**src/rtl/i2c_pkg.sv**
```systemverilog
// Shared types and constants for the I2C target register responder.
package i2c_pkg;

  localparam int unsigned DATA_W    = 8;
  localparam int unsigned BIT_CTR_W = 4;

  localparam logic I2C_ACK  = 1'b0;
  localparam logic I2C_NACK = 1'b1;

  typedef enum logic [3:0] {
    IDLE,
    ADDR,
    ADDR_ACK,
    PTR,
    WR_BYTE,
    DATA_ACK,
    RD_BYTE,
    RD_ACK,
    WAIT_STOP
  } i2c_tgt_state_t;

endpackage

```
**src/rtl/i2c_target_regs_if.sv**
```systemverilog
// Single-cycle register-file port between the I2C target and its register bank.
interface i2c_target_regs_if;
  import i2c_pkg::*;

  logic [DATA_W-1:0] reg_addr;
  logic [DATA_W-1:0] reg_wdata;
  logic              reg_we;
  logic              reg_re;
  logic [DATA_W-1:0] reg_rdata;

  modport master (output reg_addr, reg_wdata, reg_we, reg_re, input reg_rdata);
  modport slave  (input reg_addr, reg_wdata, reg_we, reg_re, output reg_rdata);
endinterface

```
**src/rtl/i2c_line_filter.sv**
```systemverilog
// Synchroniser plus majority-free glitch filter for one I2C pad line.
module i2c_line_filter #(
  parameter int unsigned SYNC_STAGES = 2,
  parameter int unsigned FILT_LEN    = 3
) (
  input  logic clk,
  input  logic rst,
  input  logic line_i,
  output logic line_f,
  output logic rise,
  output logic fall
);

  logic [SYNC_STAGES-1:0] sync_q;
  logic [FILT_LEN-1:0]    hist_q;

  // Synchroniser chain followed by a history of the last FILT_LEN samples; idle bus is high.
  always_ff @(posedge clk or posedge rst) begin
    if (rst) begin
      sync_q <= '1;
      hist_q <= '1;
    end else begin
      sync_q <= SYNC_STAGES'({sync_q, line_i});
      hist_q <= FILT_LEN'({hist_q, sync_q[SYNC_STAGES-1]});
    end
  end

  // Accept a new level only once the whole history agrees; emit one-cycle edge pulses.
  always_ff @(posedge clk or posedge rst) begin
    if (rst) begin
      line_f <= 1'b1;
      rise   <= 1'b0;
      fall   <= 1'b0;
    end else begin
      rise <= 1'b0;
      fall <= 1'b0;
      if ((&hist_q) && !line_f) begin
        line_f <= 1'b1;
        rise   <= 1'b1;
      end else if (!(|hist_q) && line_f) begin
        line_f <= 1'b0;
        fall   <= 1'b1;
      end
    end
  end

endmodule

```
**src/rtl/i2c_target_regs.sv**
```systemverilog
// I2C target with an auto-incrementing 8-bit register pointer and single-cycle register port.
module i2c_target_regs
  import i2c_pkg::*;
#(
  parameter logic [6:0]  DEV_ADDR    = 7'h3C,
  parameter int unsigned SYNC_STAGES = 2,
  parameter int unsigned FILT_LEN    = 3
) (
  input  logic                      clk,
  input  logic                      rst,
  input  logic                      scl_i,
  input  logic                      sda_i,
  output logic                      sda_o,
  output logic                      sda_t,
  output logic                      busy,
  i2c_target_regs_if.master         regs
);

  localparam logic [BIT_CTR_W-1:0] BITS_PER_BYTE = BIT_CTR_W'(8);

  logic scl_f, scl_rise, scl_fall;
  logic sda_f, sda_rise, sda_fall;
  logic start_det, stop_det;

  i2c_tgt_state_t        state_q, state_d;
  logic [BIT_CTR_W-1:0]  bit_ctr_q, bit_ctr_d, bit_inc;
  logic [DATA_W-1:0]     shreg_q, shreg_d, shift_in;
  logic [DATA_W-1:0]     rd_sh_q, rd_sh_d;
  logic                  rnw_q, rnw_d;
  logic                  re_dly_q, re_dly_d;
  logic                  sda_t_q, sda_t_d;
  logic                  busy_q, busy_d;
  logic [DATA_W-1:0]     addr_q, addr_d;
  logic [DATA_W-1:0]     wdata_q, wdata_d;
  logic                  we_q, we_d;
  logic                  re_q, re_d;

  i2c_line_filter #(.SYNC_STAGES(SYNC_STAGES), .FILT_LEN(FILT_LEN)) u_scl_filt (
    .clk(clk), .rst(rst), .line_i(scl_i), .line_f(scl_f), .rise(scl_rise), .fall(scl_fall)
  );

  i2c_line_filter #(.SYNC_STAGES(SYNC_STAGES), .FILT_LEN(FILT_LEN)) u_sda_filt (
    .clk(clk), .rst(rst), .line_i(sda_i), .line_f(sda_f), .rise(sda_rise), .fall(sda_fall)
  );

  assign start_det = sda_fall & scl_f;
  assign stop_det  = sda_rise & scl_f;
  assign shift_in  = {shreg_q[DATA_W-2:0], sda_f};
  assign bit_inc   = bit_ctr_q + BIT_CTR_W'(1);

  // State and datapath registers; reset releases SDA immediately.
  always_ff @(posedge clk or posedge rst) begin
    if (rst) begin
      state_q   <= IDLE;
      bit_ctr_q <= '0;
      shreg_q   <= '0;
      rd_sh_q   <= '0;
      rnw_q     <= 1'b0;
      re_dly_q  <= 1'b0;
      sda_t_q   <= 1'b0;
      busy_q    <= 1'b0;
      addr_q    <= '0;
      wdata_q   <= '0;
      we_q      <= 1'b0;
      re_q      <= 1'b0;
    end else begin
      state_q   <= state_d;
      bit_ctr_q <= bit_ctr_d;
      shreg_q   <= shreg_d;
      rd_sh_q   <= rd_sh_d;
      rnw_q     <= rnw_d;
      re_dly_q  <= re_dly_d;
      sda_t_q   <= sda_t_d;
      busy_q    <= busy_d;
      addr_q    <= addr_d;
      wdata_q   <= wdata_d;
      we_q      <= we_d;
      re_q      <= re_d;
    end
  end

  // Next-state and output decode; bus conditions override bit events.
  always_comb begin
    state_d   = state_q;
    bit_ctr_d = bit_ctr_q;
    shreg_d   = shreg_q;
    rnw_d     = rnw_q;
    sda_t_d   = sda_t_q;
    busy_d    = busy_q;
    addr_d    = addr_q;
    wdata_d   = wdata_q;
    we_d      = 1'b0;
    re_d      = 1'b0;
    re_dly_d  = re_q;
    rd_sh_d   = re_dly_q ? regs.reg_rdata : rd_sh_q;

    // Pointer advances the cycle after a write strobe.
    if (we_q) addr_d = addr_q + DATA_W'(1);

    if (stop_det) begin
      state_d = IDLE;
      sda_t_d = 1'b0;
      busy_d  = 1'b0;
    end else if (start_det) begin
      state_d   = ADDR;
      bit_ctr_d = '0;
      sda_t_d   = 1'b0;
      busy_d    = 1'b0;
    end else begin
      unique case (state_q)
        IDLE, WAIT_STOP: ;
        ADDR, PTR, WR_BYTE: begin
          if (scl_rise && bit_ctr_q != BITS_PER_BYTE) begin
            shreg_d   = shift_in;
            bit_ctr_d = bit_inc;
          end else if (scl_fall && bit_ctr_q == BITS_PER_BYTE) begin
            bit_ctr_d = '0;
            if (state_q == ADDR) begin
              if (shreg_q[DATA_W-1:1] == DEV_ADDR) begin
                sda_t_d = 1'b1;
                busy_d  = 1'b1;
                rnw_d   = shreg_q[0];
                state_d = ADDR_ACK;
              end else begin
                state_d = WAIT_STOP;
              end
            end else if (state_q == PTR) begin
              addr_d  = shreg_q;
              sda_t_d = 1'b1;
              state_d = DATA_ACK;
            end else begin
              wdata_d = shreg_q;
              we_d    = 1'b1;
              sda_t_d = 1'b1;
              state_d = DATA_ACK;
            end
          end
        end
        ADDR_ACK: begin
          if (scl_rise && rnw_q) re_d = 1'b1;
          if (scl_fall) begin
            if (rnw_q) begin
              sda_t_d   = ~rd_sh_q[DATA_W-1];
              bit_ctr_d = BIT_CTR_W'(1);
              state_d   = RD_BYTE;
            end else begin
              sda_t_d   = 1'b0;
              bit_ctr_d = '0;
              state_d   = PTR;
            end
          end
        end
        DATA_ACK: begin
          if (scl_fall) begin
            sda_t_d   = 1'b0;
            bit_ctr_d = '0;
            state_d   = WR_BYTE;
          end
        end
        RD_BYTE: begin
          if (scl_fall) begin
            if (bit_ctr_q == BITS_PER_BYTE) begin
              sda_t_d = 1'b0;
              state_d = RD_ACK;
            end else begin
              sda_t_d   = ~rd_sh_q[3'(BIT_CTR_W'(7) - bit_ctr_q)];
              bit_ctr_d = bit_inc;
            end
          end
        end
        RD_ACK: begin
          if (scl_rise) begin
            addr_d = addr_q + DATA_W'(1);
            if (sda_f == I2C_ACK) begin
              re_d      = 1'b1;
              bit_ctr_d = '0;
              state_d   = RD_BYTE;
            end else begin
              state_d = WAIT_STOP;
            end
          end
        end
        default: state_d = IDLE;
      endcase
    end
  end

  assign sda_o           = 1'b0;
  assign sda_t           = sda_t_q;
  assign busy            = busy_q;
  assign regs.reg_addr   = addr_q;
  assign regs.reg_wdata  = wdata_q;
  assign regs.reg_we     = we_q;
  assign regs.reg_re     = re_q;

endmodule

```
**src/flat_wrapper.sv**
```systemverilog
// flat-port wrapper written by rule: the top's interface ports become plain ports
module i2c_target_regs_flat import i2c_pkg::*;
#(
  parameter logic [6:0]  DEV_ADDR    = 7'h3C,
  parameter int unsigned SYNC_STAGES = 2,
  parameter int unsigned FILT_LEN    = 3
)
  (clk, rst, scl_i, sda_i, sda_o, sda_t, busy, regs_reg_addr, regs_reg_wdata, regs_reg_we, regs_reg_re, regs_reg_rdata);
  i2c_target_regs_if regs_i ();
  input  logic clk;
  input  logic rst;
  input  logic scl_i;
  input  logic sda_i;
  output logic sda_o;
  output logic sda_t;
  output logic busy;
  output wire logic [$bits(regs_i.reg_addr)-1:0] regs_reg_addr;
  output wire logic [$bits(regs_i.reg_wdata)-1:0] regs_reg_wdata;
  output wire logic [$bits(regs_i.reg_we)-1:0] regs_reg_we;
  output wire logic [$bits(regs_i.reg_re)-1:0] regs_reg_re;
  input wire logic [$bits(regs_i.reg_rdata)-1:0] regs_reg_rdata;
  assign regs_reg_addr = regs_i.reg_addr;
  assign regs_reg_wdata = regs_i.reg_wdata;
  assign regs_reg_we = regs_i.reg_we;
  assign regs_reg_re = regs_i.reg_re;
  assign regs_i.reg_rdata = regs_reg_rdata;
  i2c_target_regs #(.DEV_ADDR(DEV_ADDR), .SYNC_STAGES(SYNC_STAGES), .FILT_LEN(FILT_LEN)) u_core (.clk(clk), .rst(rst), .scl_i(scl_i), .sda_i(sda_i), .sda_o(sda_o), .sda_t(sda_t), .busy(busy), .regs(regs_i));
endmodule
```
**config.mk**
```make
export PLATFORM = asap7
export DESIGN_NAME = i2c_target_regs_flat
export DESIGN_NICKNAME = d
export VERILOG_FILES = /design/src/rtl/i2c_pkg.sv /design/src/rtl/i2c_target_regs_if.sv /design/src/rtl/i2c_line_filter.sv /design/src/rtl/i2c_target_regs.sv /design/src/flat_wrapper.sv
export SDC_FILE = /design/constraint.sdc
export NUM_CORES = 1
export LEC_CHECK = 0
export ABC_AREA = 0
export ABC_CLOCK_PERIOD_IN_PS = 430
export CAP_MARGIN = 20
export CORE_UTILIZATION = 55
export CORNER = WC
export CTS_CLUSTER_SIZE = 20
export DETAILED_ROUTE_END_ITERATION = 10
export DONT_BUFFER_PORTS = 1
export PLACE_DENSITY = 0.76
export SYNTH_ARGS = -nofsm -noshare
export SYNTH_HDL_FRONTEND = slang
export SYNTH_SLANG_ARGS = --single-unit
```
**constraint.sdc**
```tcl
# times in ps, capacitances in fF
create_clock -name clk -period 430 [get_ports clk]
set_input_delay 21.5 -clock clk [delete_from_list [all_inputs] [get_ports clk]]
set_output_delay 21.5 -clock clk [all_outputs]
set_load 3 [all_outputs]
```
==> results of run 1 <==
[cells in the mapped netlist (4+ instances only)]
cell / count
AND3x1: 12
INVx1: 55
AO32x1: 7
BUFx2: 14
AO21x1: 15
AND5x1: 5
OA211x2: 11
OR2x2: 8
AOI21x1: 6
OA21x2: 26
NAND2x1: 33
DFFASRHQNx1: 62
OAI22x1: 5
BUFx6f: 5
OR4x1: 6
XNOR2x2: 7
AND4x1: 8
NOR2x1: 6
AO22x1: 4
OR3x1: 15
OAI21x1: 11
AND2x2: 11
[worst max-delay path by stage]
stage	start	slack [ps]	endpoint	cells after the start
after CTS	u_core.state_q[2]	-13	u_core.state_q[3]	7
after detailed placement	u_core.state_q[2]	-9	u_core.state_q[2]	7
after global routing	u_core.state_q[2]	-27	u_core.state_q[3]	7
after floorplan	u_core.regs.reg_addr[0]	-44	u_core.regs.reg_addr[7]	6
final	u_core.state_q[2]	-20	u_core.state_q[3]	7
after global placement	u_core.state_q[2]	-4	u_core.state_q[2]	7
[metal layers]
metal	up-vias	track usage (%)
M5	3	2.71
M6	0	0
M3	256	21.6
M4	35	2.29
M7	-	0
M2	2159	19.8
M1	1496	-
[cells by family after synthesis]
group                     Yosys count
and+or+nand+nor                   111
AOI/OAI and AO/OA                  98
buffers and inverters              81
DFF                                62
xor gates and xnor gates           10
other                               2
[through the flow]
stage	util, %	instances	hold slack, ps	worst slack (ps)
after floorplan	-	425	2.64	-44.2
after global placement	64.1	523	2.69	-4.48
after detailed placement	64.1	523	2.70	-8.78
after CTS	70.4	596	14.2	-13.2
after global routing	70.8	598	11.3	-27.3
final	70.8	598	13.1	-19.5
[power groups by stage]
stage                     Sequential (W)  Clock (W)  Combinational [W]
after floorplan                 0.000113          0          0.0000741
after global placement          0.000111          0          0.0000926
after detailed placement        0.000111          0          0.0000937
after CTS                       0.000109  0.0000840           0.000101
after global routing            0.000109  0.0000882           0.000107
final                           0.000108  0.0000844           0.000102
[placed cells by master, fill, tap and decap left out, drive strengths merged]
cell type / n
NOR2: 6
OR5: 1
OAI21: 11
OA211: 11
AND3: 12
XOR2: 2
AO32: 7
DFFASRHQN: 62
AO222: 2
TIEHI: 62
OA31: 2
BUF: 121
AO33: 1
AO22: 7
OR2: 9
INV: 63
AO21: 16
AO221: 3
NAND2: 34
OA21: 26
AOI21: 6
AND5: 5
TIELO: 1
OR3: 17
AND4: 8
OAI22: 5
AND2: 11
OR4: 7
AO31: 1
XNOR2: 8
NOR3: 1
[critical path, delay by kind of cell (launching register included)]
kind                   cells  cell delay (ps)
flip-flops                 1              107
buffers and inverters      2               71
AO/OA/AOI/OAI              3              113
AND/OR/NAND/NOR            2              122
[flip-flops by register name (all words and copies together) (netlist names), 2 cells and up]
name                      count
u_core.bit_ctr_q              4
u_core.regs.reg_wdata         8
u_core.rd_sh_q                8
u_core.u_scl_filt.hist_q      3
u_core.u_sda_filt.hist_q      3
u_core.state_q                4
u_core.u_sda_filt.sync_q      2
u_core.u_scl_filt.sync_q      2
u_core.regs.reg_addr          8
u_core.shreg_q                8
[what timing repair did]
action                                  CTS  global route
hold buffers                             47             0
setup buffers                            10             2
endpoints found under the setup margin   29            29
hold endpoints to repair                 61             0
pin swaps                                13             3
[layout make-up]
| type | instances | area [um^2] |
|---|---|---|
| fillers | 466 | 26.6 |
| multi-input cells | 219 | 23.6 |
| flip-flops and latches | 62 | 23.5 |
| repair buffers | 111 | 8.76 |
| tie cells | 63 | 2.76 |
| inverters | 57 | 2.64 |
| well taps | 70 | 2.04 |
| clock buffers | 10 | 0.831 |
| clock inverters | 6 | 0.554 |
==> results.toml, run 1 <==
[outcome]
run_status = "finished with violations"
violations = "negative setup slack"

[setup_path]
path_cells = "INVx1 -> BUFx3 -> AND3x1 -> OA21x2 -> AO22x2 -> OR5x1 -> OAI22x1"
crit_required_ps = 491
critPathMaxFanout = 4
end_kind = "flop"
critPathLaunchType = "flop"
critPathKind = "reg2reg"
rrSetupSlack_ps = -20
max_stage_delay_ps = 107
reg2reg_to = "u_core.state_q[3]"
slowest_stage = "DFFASRHQNx1"
ff2ff_path_depth = 7
crit_arrival_ps = 511
r2r-start = "u_core.state_q[2]"

[power_and_ir_drop]
p_seq_share_pct = 36.7
p_sw_w = 0.000120
p_int_w = 0.000174
switching_share_pct = 40.7
p_leak_nw = 794
p_total_w = 0.000295
p_per_area_mw_per_mm2 = 4560
clock_power_share_pct = 28.6
ir_worst_vdd_mv = 2.03
p_comb_share_pct = 34.6

[place]
gp_congestion = 0.549
place_hpwl_um = 738
port_buffers = 0
dpl_cell_area_um2 = 58.6

[yosys]
ys.flop_type = "DFFASRHQNx1"
synth.largest_area_cell = "DFFASRHQNx1"
synth-simple-area-share_pct = 19.9
synth_cells = 364
synthXorXnorAreaFrac_pct = 3.13
ys_seq_elements = 62
ys_async_sr_fraction_pct = 100
yosys_warnings = 1
synth_area_leaders = "DFFASRHQNx1, NAND2x1, OA21x2"
yosys.area.top_type_share_pct = 45.4
yosys.area_share.adder_pct = 0
synth_cell_types = 43
avgSynthCellArea_um2 = 0.142
ys_seq_area_share_pct = 45.4
synth_compound_area_share_pct = 22.1
synth_comb_area_leader = "compound AO/OA/AOI/OAI gates"
syn_area_um2 = 51.8

[timing]
finalSetupTns_ps = -218
worstMarginPinSlew_ps = 220
fmax_mhz = 2220
finalHoldViolCount = 0
slew_violations = 0
finalCriticalPeriod_ps = 450
slew_headroom_pct = 31.4
fin_ws_ps = -19.5
skew_ps = 12.3
rsz0062_at_grt = "true"
finalCritPeriodShare_pct = 105
setup_viol_count_final = 20

[clock_tree]
clock-sinks = 62
clockBufferDepth = 2
numCtsBuffers = 9
clockRootBuffer = "BUFx2"
insertion_delay_ps = 100
path_clk_slew_ps = 61
cts_max_level = 3
cts_tree = "built"

[route]
avgViaCountPerCell = 6.60
drc = 0
first_pass_iters = 4
wire_per_inst_um = 1.76
finalWirelength_um = 1050
wl_m3_um = 571
postRouteAntennaNets = 0
drtIter0Drc = 91
wl_m2_um = 354
top_layer = "M6"
wl_m4_um = 94
via_count = 3949

[job]
cap_violations = 0

[cells_and_area]
antenna_cells = 0
stdcell_area_um2 = 64.7
final_nets = 535
post_route_cells_drive_above_1_share_pct = 40.9
area_delta_synth_final_pct = 24.9

[grt]
grt_pass1_vias = 3710
grt_max_degree = 40
grt_pass1_wl_um = 1700
grt.overflow.total = 0
grt_use_total_pct = 9.58

[die]
core_um2 = 91.3
die_h_um = 11.7
pin_count = 33
num_rows = 35
initial_core_util_pct = 56.7
die_area_um2 = 137
die_w_um = 11.7

[worst_hold_path]
worstHoldPathType = "in2async"
No activity file was read; power rests on OpenSTA's default activity.
==> inputs of run 2 (changes only) <==
Settings changed: BUFFER_PORTS_ARGS set to -buffer_cell BUFx2_ASAP7_75t_R, CORE_UTILIZATION 55 to 54, DONT_BUFFER_PORTS 1 to not set, PLACE_DENSITY 0.76 to 0.78, SKIP_CTS_REPAIR_TIMING set to 1.
==> run 2 against run 1 <==
  * The flow still finishes with violations (negative setup slack)
  * Clock power is 8.1% higher
  * Die area up 1.5%
  * Register-to-register slack improved by 6 ps
  * Cell count is 1.8% higher
  * Critical path type unchanged
==> results.toml, run 2 (synthesis gave the netlist of run 1 again) <==
[die]
num_rows = 35
core_um2 = 91.9
initial_core_util_pct = 56.4
pin_count = 33
die_h_um = 11.8
die_w_um = 11.8
die_area_um2 = 139

[timing]
skew_ps = 10.9
fin_ws_ps = -13.7
slew_violations = 0
worstMarginPinSlew_ps = 265
finalCritPeriodShare_pct = 103
setup_viol_count_final = 25
finalHoldViolCount = 0
finalCriticalPeriod_ps = 444
fmax_mhz = 2250
rsz0062_at_grt = "true"
slew_headroom_pct = 17.1

[worst_hold_path]
worstHoldPathType = "in2async"

[route]
wl_m3_um = 555
first_pass_iters = 2
via_count = 4044
postRouteAntennaNets = 0
wire_per_inst_um = 1.72
drc = 0
wl_m4_um = 106
wl_m2_um = 350
finalWirelength_um = 1050
avgViaCountPerCell = 6.64
drtIter0Drc = 135

[clock_tree]
clockBufferDepth = 2
numCtsBuffers = 9
insertion_delay_ps = 98
cts_tree = "built"
clock-sinks = 62
path_clk_slew_ps = 55
cts_max_level = 3
clockRootBuffer = "BUFx2"

[outcome]
run_status = "finished with violations"
violations = "negative setup slack"

[power_and_ir_drop]
p_int_w = 0.000184
p_per_area_mw_per_mm2 = 4590
p_total_w = 0.000301
p_seq_share_pct = 36.0
p_leak_nw = 826
switching_share_pct = 38.6
p_comb_share_pct = 33.7
p_sw_w = 0.000116
ir_worst_vdd_mv = 2.28
clock_power_share_pct = 30.3

[place]
place_hpwl_um = 745
dpl_cell_area_um2 = 60.6
placed_cells = 551
port_buffers = 31
gp_congestion = 0.555

[cells_and_area]
area_delta_synth_final_pct = 26.7
post_route_cells_drive_above_1_share_pct = 42.5
antenna_cells = 0
mostFrequentLayoutCell = "BUFx2"
final_nets = 546
stdcell_area_um2 = 65.6
final_cells = 609
nFillCells = 449
final_cell_mix = "BUFx2, DFFASRHQNx1, TIEHIx1, INVx1, NAND2x1"

[grt]
grt_use_total_pct = 9.10
grt.overflow.total = 0
grt_max_degree = 55
grt_pass1_vias = 3571
grt_pass1_wl_um = 1630

[job]
cap_violations = 0

[setup_path]
critPathKind = "reg2reg"
critPathLaunchType = "flop"
critical_path_buf_inv_count = 1
max_stage_delay_ps = 114
critPathMaxFanout = 3
path_cells = "BUFx3 -> NAND2x2 -> NOR2x1 -> OR2x2 -> AO22x2 -> OR5x1 -> OAI22x1"
slowest_stage = "DFFASRHQNx1"
crit_required_ps = 491
critPathTopFamily = "simple AND/OR/NAND/NOR gates"
end_kind = "flop"
crit_arrival_ps = 505
[run 2: cell types whose count changed in the layout (fill, tap and decap cells not counted), sizes merged]
cell | before | now
BUF | 121 | 134
INV | 63 | 61
[run 2: area by class of cell]
type	count	area [um^2]	area share (%)
clock buffer	12	1.21	1.84
sequential	62	23.5	35.8
multi-input combinational	219	23.6	36.0
clock inverter	4	0.335	0.511
timing repair buffer	122	9.51	14.5
tie	63	2.76	4.20
tap	70	2.04	3.11
inverter	57	2.64	4.02
[run 2: power by group through the flow]
stage	sequential (W)	combinational (W)	clock [W]
detailed placement	0.000111	0.0000955	0
global route	0.000109	0.000106	0.0000960
floorplan	0.000113	0.0000741	0
CTS	0.000109	0.0000958	0.0000915
finish	0.000108	0.000102	0.0000912
global placement	0.000111	0.0000942	0
[run 2: stage by stage]
step	utilization, %	setup slack [ps]	hold WS (ps)	TNS [ps]
2_1_floorplan	-	-44.2	2.64	-302
6_report	71.4	-13.7	5.97	-112
4_1_cts	67.6	-17.1	-83.9	-272
3_5_place_dp	66.0	-9.67	28.4	-80.0
5_1_grt	71.4	-20.0	5.46	-391
3_3_place_gp	66.0	-5.10	28.4	-30.3
[run 2: layer usage]
layer | global-route usage [%] | share of wire, % | vias up
M7 | 0 | 0 | -
M2 | 19.9 | 33 | 2226
M1 | - | - | 1519
M3 | 19.1 | 53 | 261
M4 | 2.27 | 10 | 38
M5 | 3.16 | 3.4 | 0
M6 | 0 | 0 | 0
[run 2: worst paths after layout]
check                                                   end  slack, ps                   startpoint  cells after the start
worst max-delay path                      u_core.state_q[1]        -14            u_core.state_q[2]                      7
worst min-delay path               u_core.regs.reg_wdata[1]          6                          rst                      3
worst max register to register            u_core.state_q[1]        -14            u_core.state_q[2]                      7
worst min register to register  u_core.u_scl_filt.sync_q[1]         59  u_core.u_scl_filt.sync_q[0]                      1
max in group asynchronous                 u_core.shreg_q[4]        263                          rst                      4
min in group clk                u_core.u_sda_filt.sync_q[0]         24                        sda_i                      5
[run 2: worst min-delay path, stage by stage]
cell and delay [ps]:
BUFx2 23, BUFx2 29, INVx3 93
==> inputs of run 3 (changes only) <==
Settings changed: CORE_ASPECT_RATIO set to 1.2.
==> run 3 against run 2 <==
  * The run still ends with negative setup slack unresolved
  * Wire length is 3.1% higher
  * Hold slack better by 10 ps
  * Non-clock buffer count is 15 higher
  * Via count increased by 1.2%
  * Largest power group is now combinational logic
==> results.toml, run 3 (synthesis gave the netlist of run 1 again) <==
[outcome]
run_status = "finished with violations"
violations = "negative setup slack"

[timing]
finalHoldViolCount = 0
slew_violations = 0
finalCritPeriodShare_pct = 105
rsz0062_at_grt = "true"
fin_ws_ps = -23.1
finalSetupTns_ps = -259
whs_ps = 16.0
fmax_mhz = 2210
slew_headroom_pct = 32.2
skew_ps = 9.36
setup_viol_count_final = 21
worstMarginPinSlew_ps = 217
finalCriticalPeriod_ps = 453

[die]
die_h_um = 12.7
initial_core_util_pct = 55.2
core_um2 = 93.8
die_area_um2 = 139
die_w_um = 10.9
num_rows = 39
pin_count = 33

[setup_path]
critPathMaxFanout = 5
critPathLaunchType = "flop"
startpoint = "u_core.state_q[2]"
r2r-start = "u_core.state_q[2]"
crit_arrival_ps = 513
critPathKind = "reg2reg"
end_kind = "flop"
ff2ff_path_depth = 7
crit_required_ps = 490

[clock_tree]
insertion_delay_ps = 96
path_clk_slew_ps = 48
cts_max_level = 3
clock-sinks = 62
clockRootBuffer = "BUFx2"
clockBufferDepth = 2
numCtsBuffers = 9
cts_tree = "built"

[cells_and_area]
seq_area_um2 = 23.5
final_nets = 561
post_route_cells_drive_above_1_share_pct = 44.4
area_delta_synth_final_pct = 30.9
final_cell_mix = "BUFx2, DFFASRHQNx1, TIEHIx1, INVx1, NAND2x1"
multi_input_area_um2 = 23.9
mostFrequentLayoutCell = "BUFx2"
nFillCells = 452
antenna_cells = 0

[grt]
grt_pass1_wl_um = 1620
grt_max_degree = 43
grt.overflow.total = 0
grt_pass1_vias = 3538
grt_use_total_pct = 8.92

[route]
postRouteAntennaNets = 0
wire_per_inst_um = 1.71
drc = 0
first_pass_iters = 4
finalWirelength_um = 1080
drtIter0Drc = 141
avgViaCountPerCell = 6.48
via_count = 4093

[job]
cap_violations = 0

[power_and_ir_drop]
p_leak_nw = 880
ir_worst_vdd_mv = 1.97
p_total_w = 0.000320
p_per_area_mw_per_mm2 = 4720

[place]
port_buffers = 31
gp_congestion = 0.561
place_hpwl_um = 763

[worst_hold_path]
worstHoldPathType = "in2async"
[run 3: cell types whose count changed in the layout (fill, tap and decap cells not counted), sizes merged]
cell and change:
BUF +18, INV -3
[run 3: metal layers]
metal / global-route usage, % / up-vias / wire length, um
M6: 0 / 0 / 0
M5: 2.81 / 0 / 28
M3: 20.1 / 259 / 622
M4: 2.28 / 32 / 92
M1: - / 1548 / -
M2: 18.1 / 2254 / 337
M7: 0 / - / 0
[run 3: worst max-delay path, cell delays in order, from the launching register on]
cell	delay, ps
DFFASRHQNx1	115
BUFx3	43
NAND2x2	19
NOR2x1	24
OR2x2	47
AO22x2	50
OR5x1	92
OAI22x1	28
[run 3: path summary, 6_finish.rpt]
path,slack (ps),end
worst max-delay path,-23,u_core.state_q[1]
worst min-delay path,16,u_core.regs.reg_wdata[5]
worst max register to register,-23,u_core.state_q[1]
worst min register to register,67,u_core.u_sda_filt.sync_q[1]
max in group asynchronous,253,u_core.rd_sh_q[7]
min in group clk,23,u_core.u_scl_filt.sync_q[0]
[run 3: cell type report]
| cell class | instances | share of cell area [%] |
|---|---|---|
| repair buffers | 137 | 16.1 |
| inverters | 57 | 3.89 |
| well taps | 78 | 3.36 |
| clock inverters | 1 | 0.108 |
| tie cells | 63 | 4.07 |
| flip-flops and latches | 62 | 34.7 |
| multi-input cells | 219 | 35.3 |
| clock buffers | 15 | 2.50 |
[run 3: metrics by stage]
step	worst slack [ps]	util, %	instance area (um^2)	instances
2_1_floorplan	-44.2	-	54.6	425
3_3_place_gp	-11.9	65.3	61.2	563
3_5_place_dp	-20.9	65.3	61.2	563
4_1_cts	-29.8	67.1	63.0	579
5_1_grt	-29.5	72.2	67.8	632
6_report	-23.1	72.2	67.8	632
[run 3: power by group]
group | internal, W | switching, W | total (W) | leakage, nW
logic | 0.0000498 | 0.0000600 | 0.000111 | 730
registers | 0.000101 | 0.00000748 | 0.000109 | 121
clock network | 0.0000538 | 0.0000469 | 0.000101 | 29.8
total | 0.000205 | 0.000114 | 0.000320 | 880
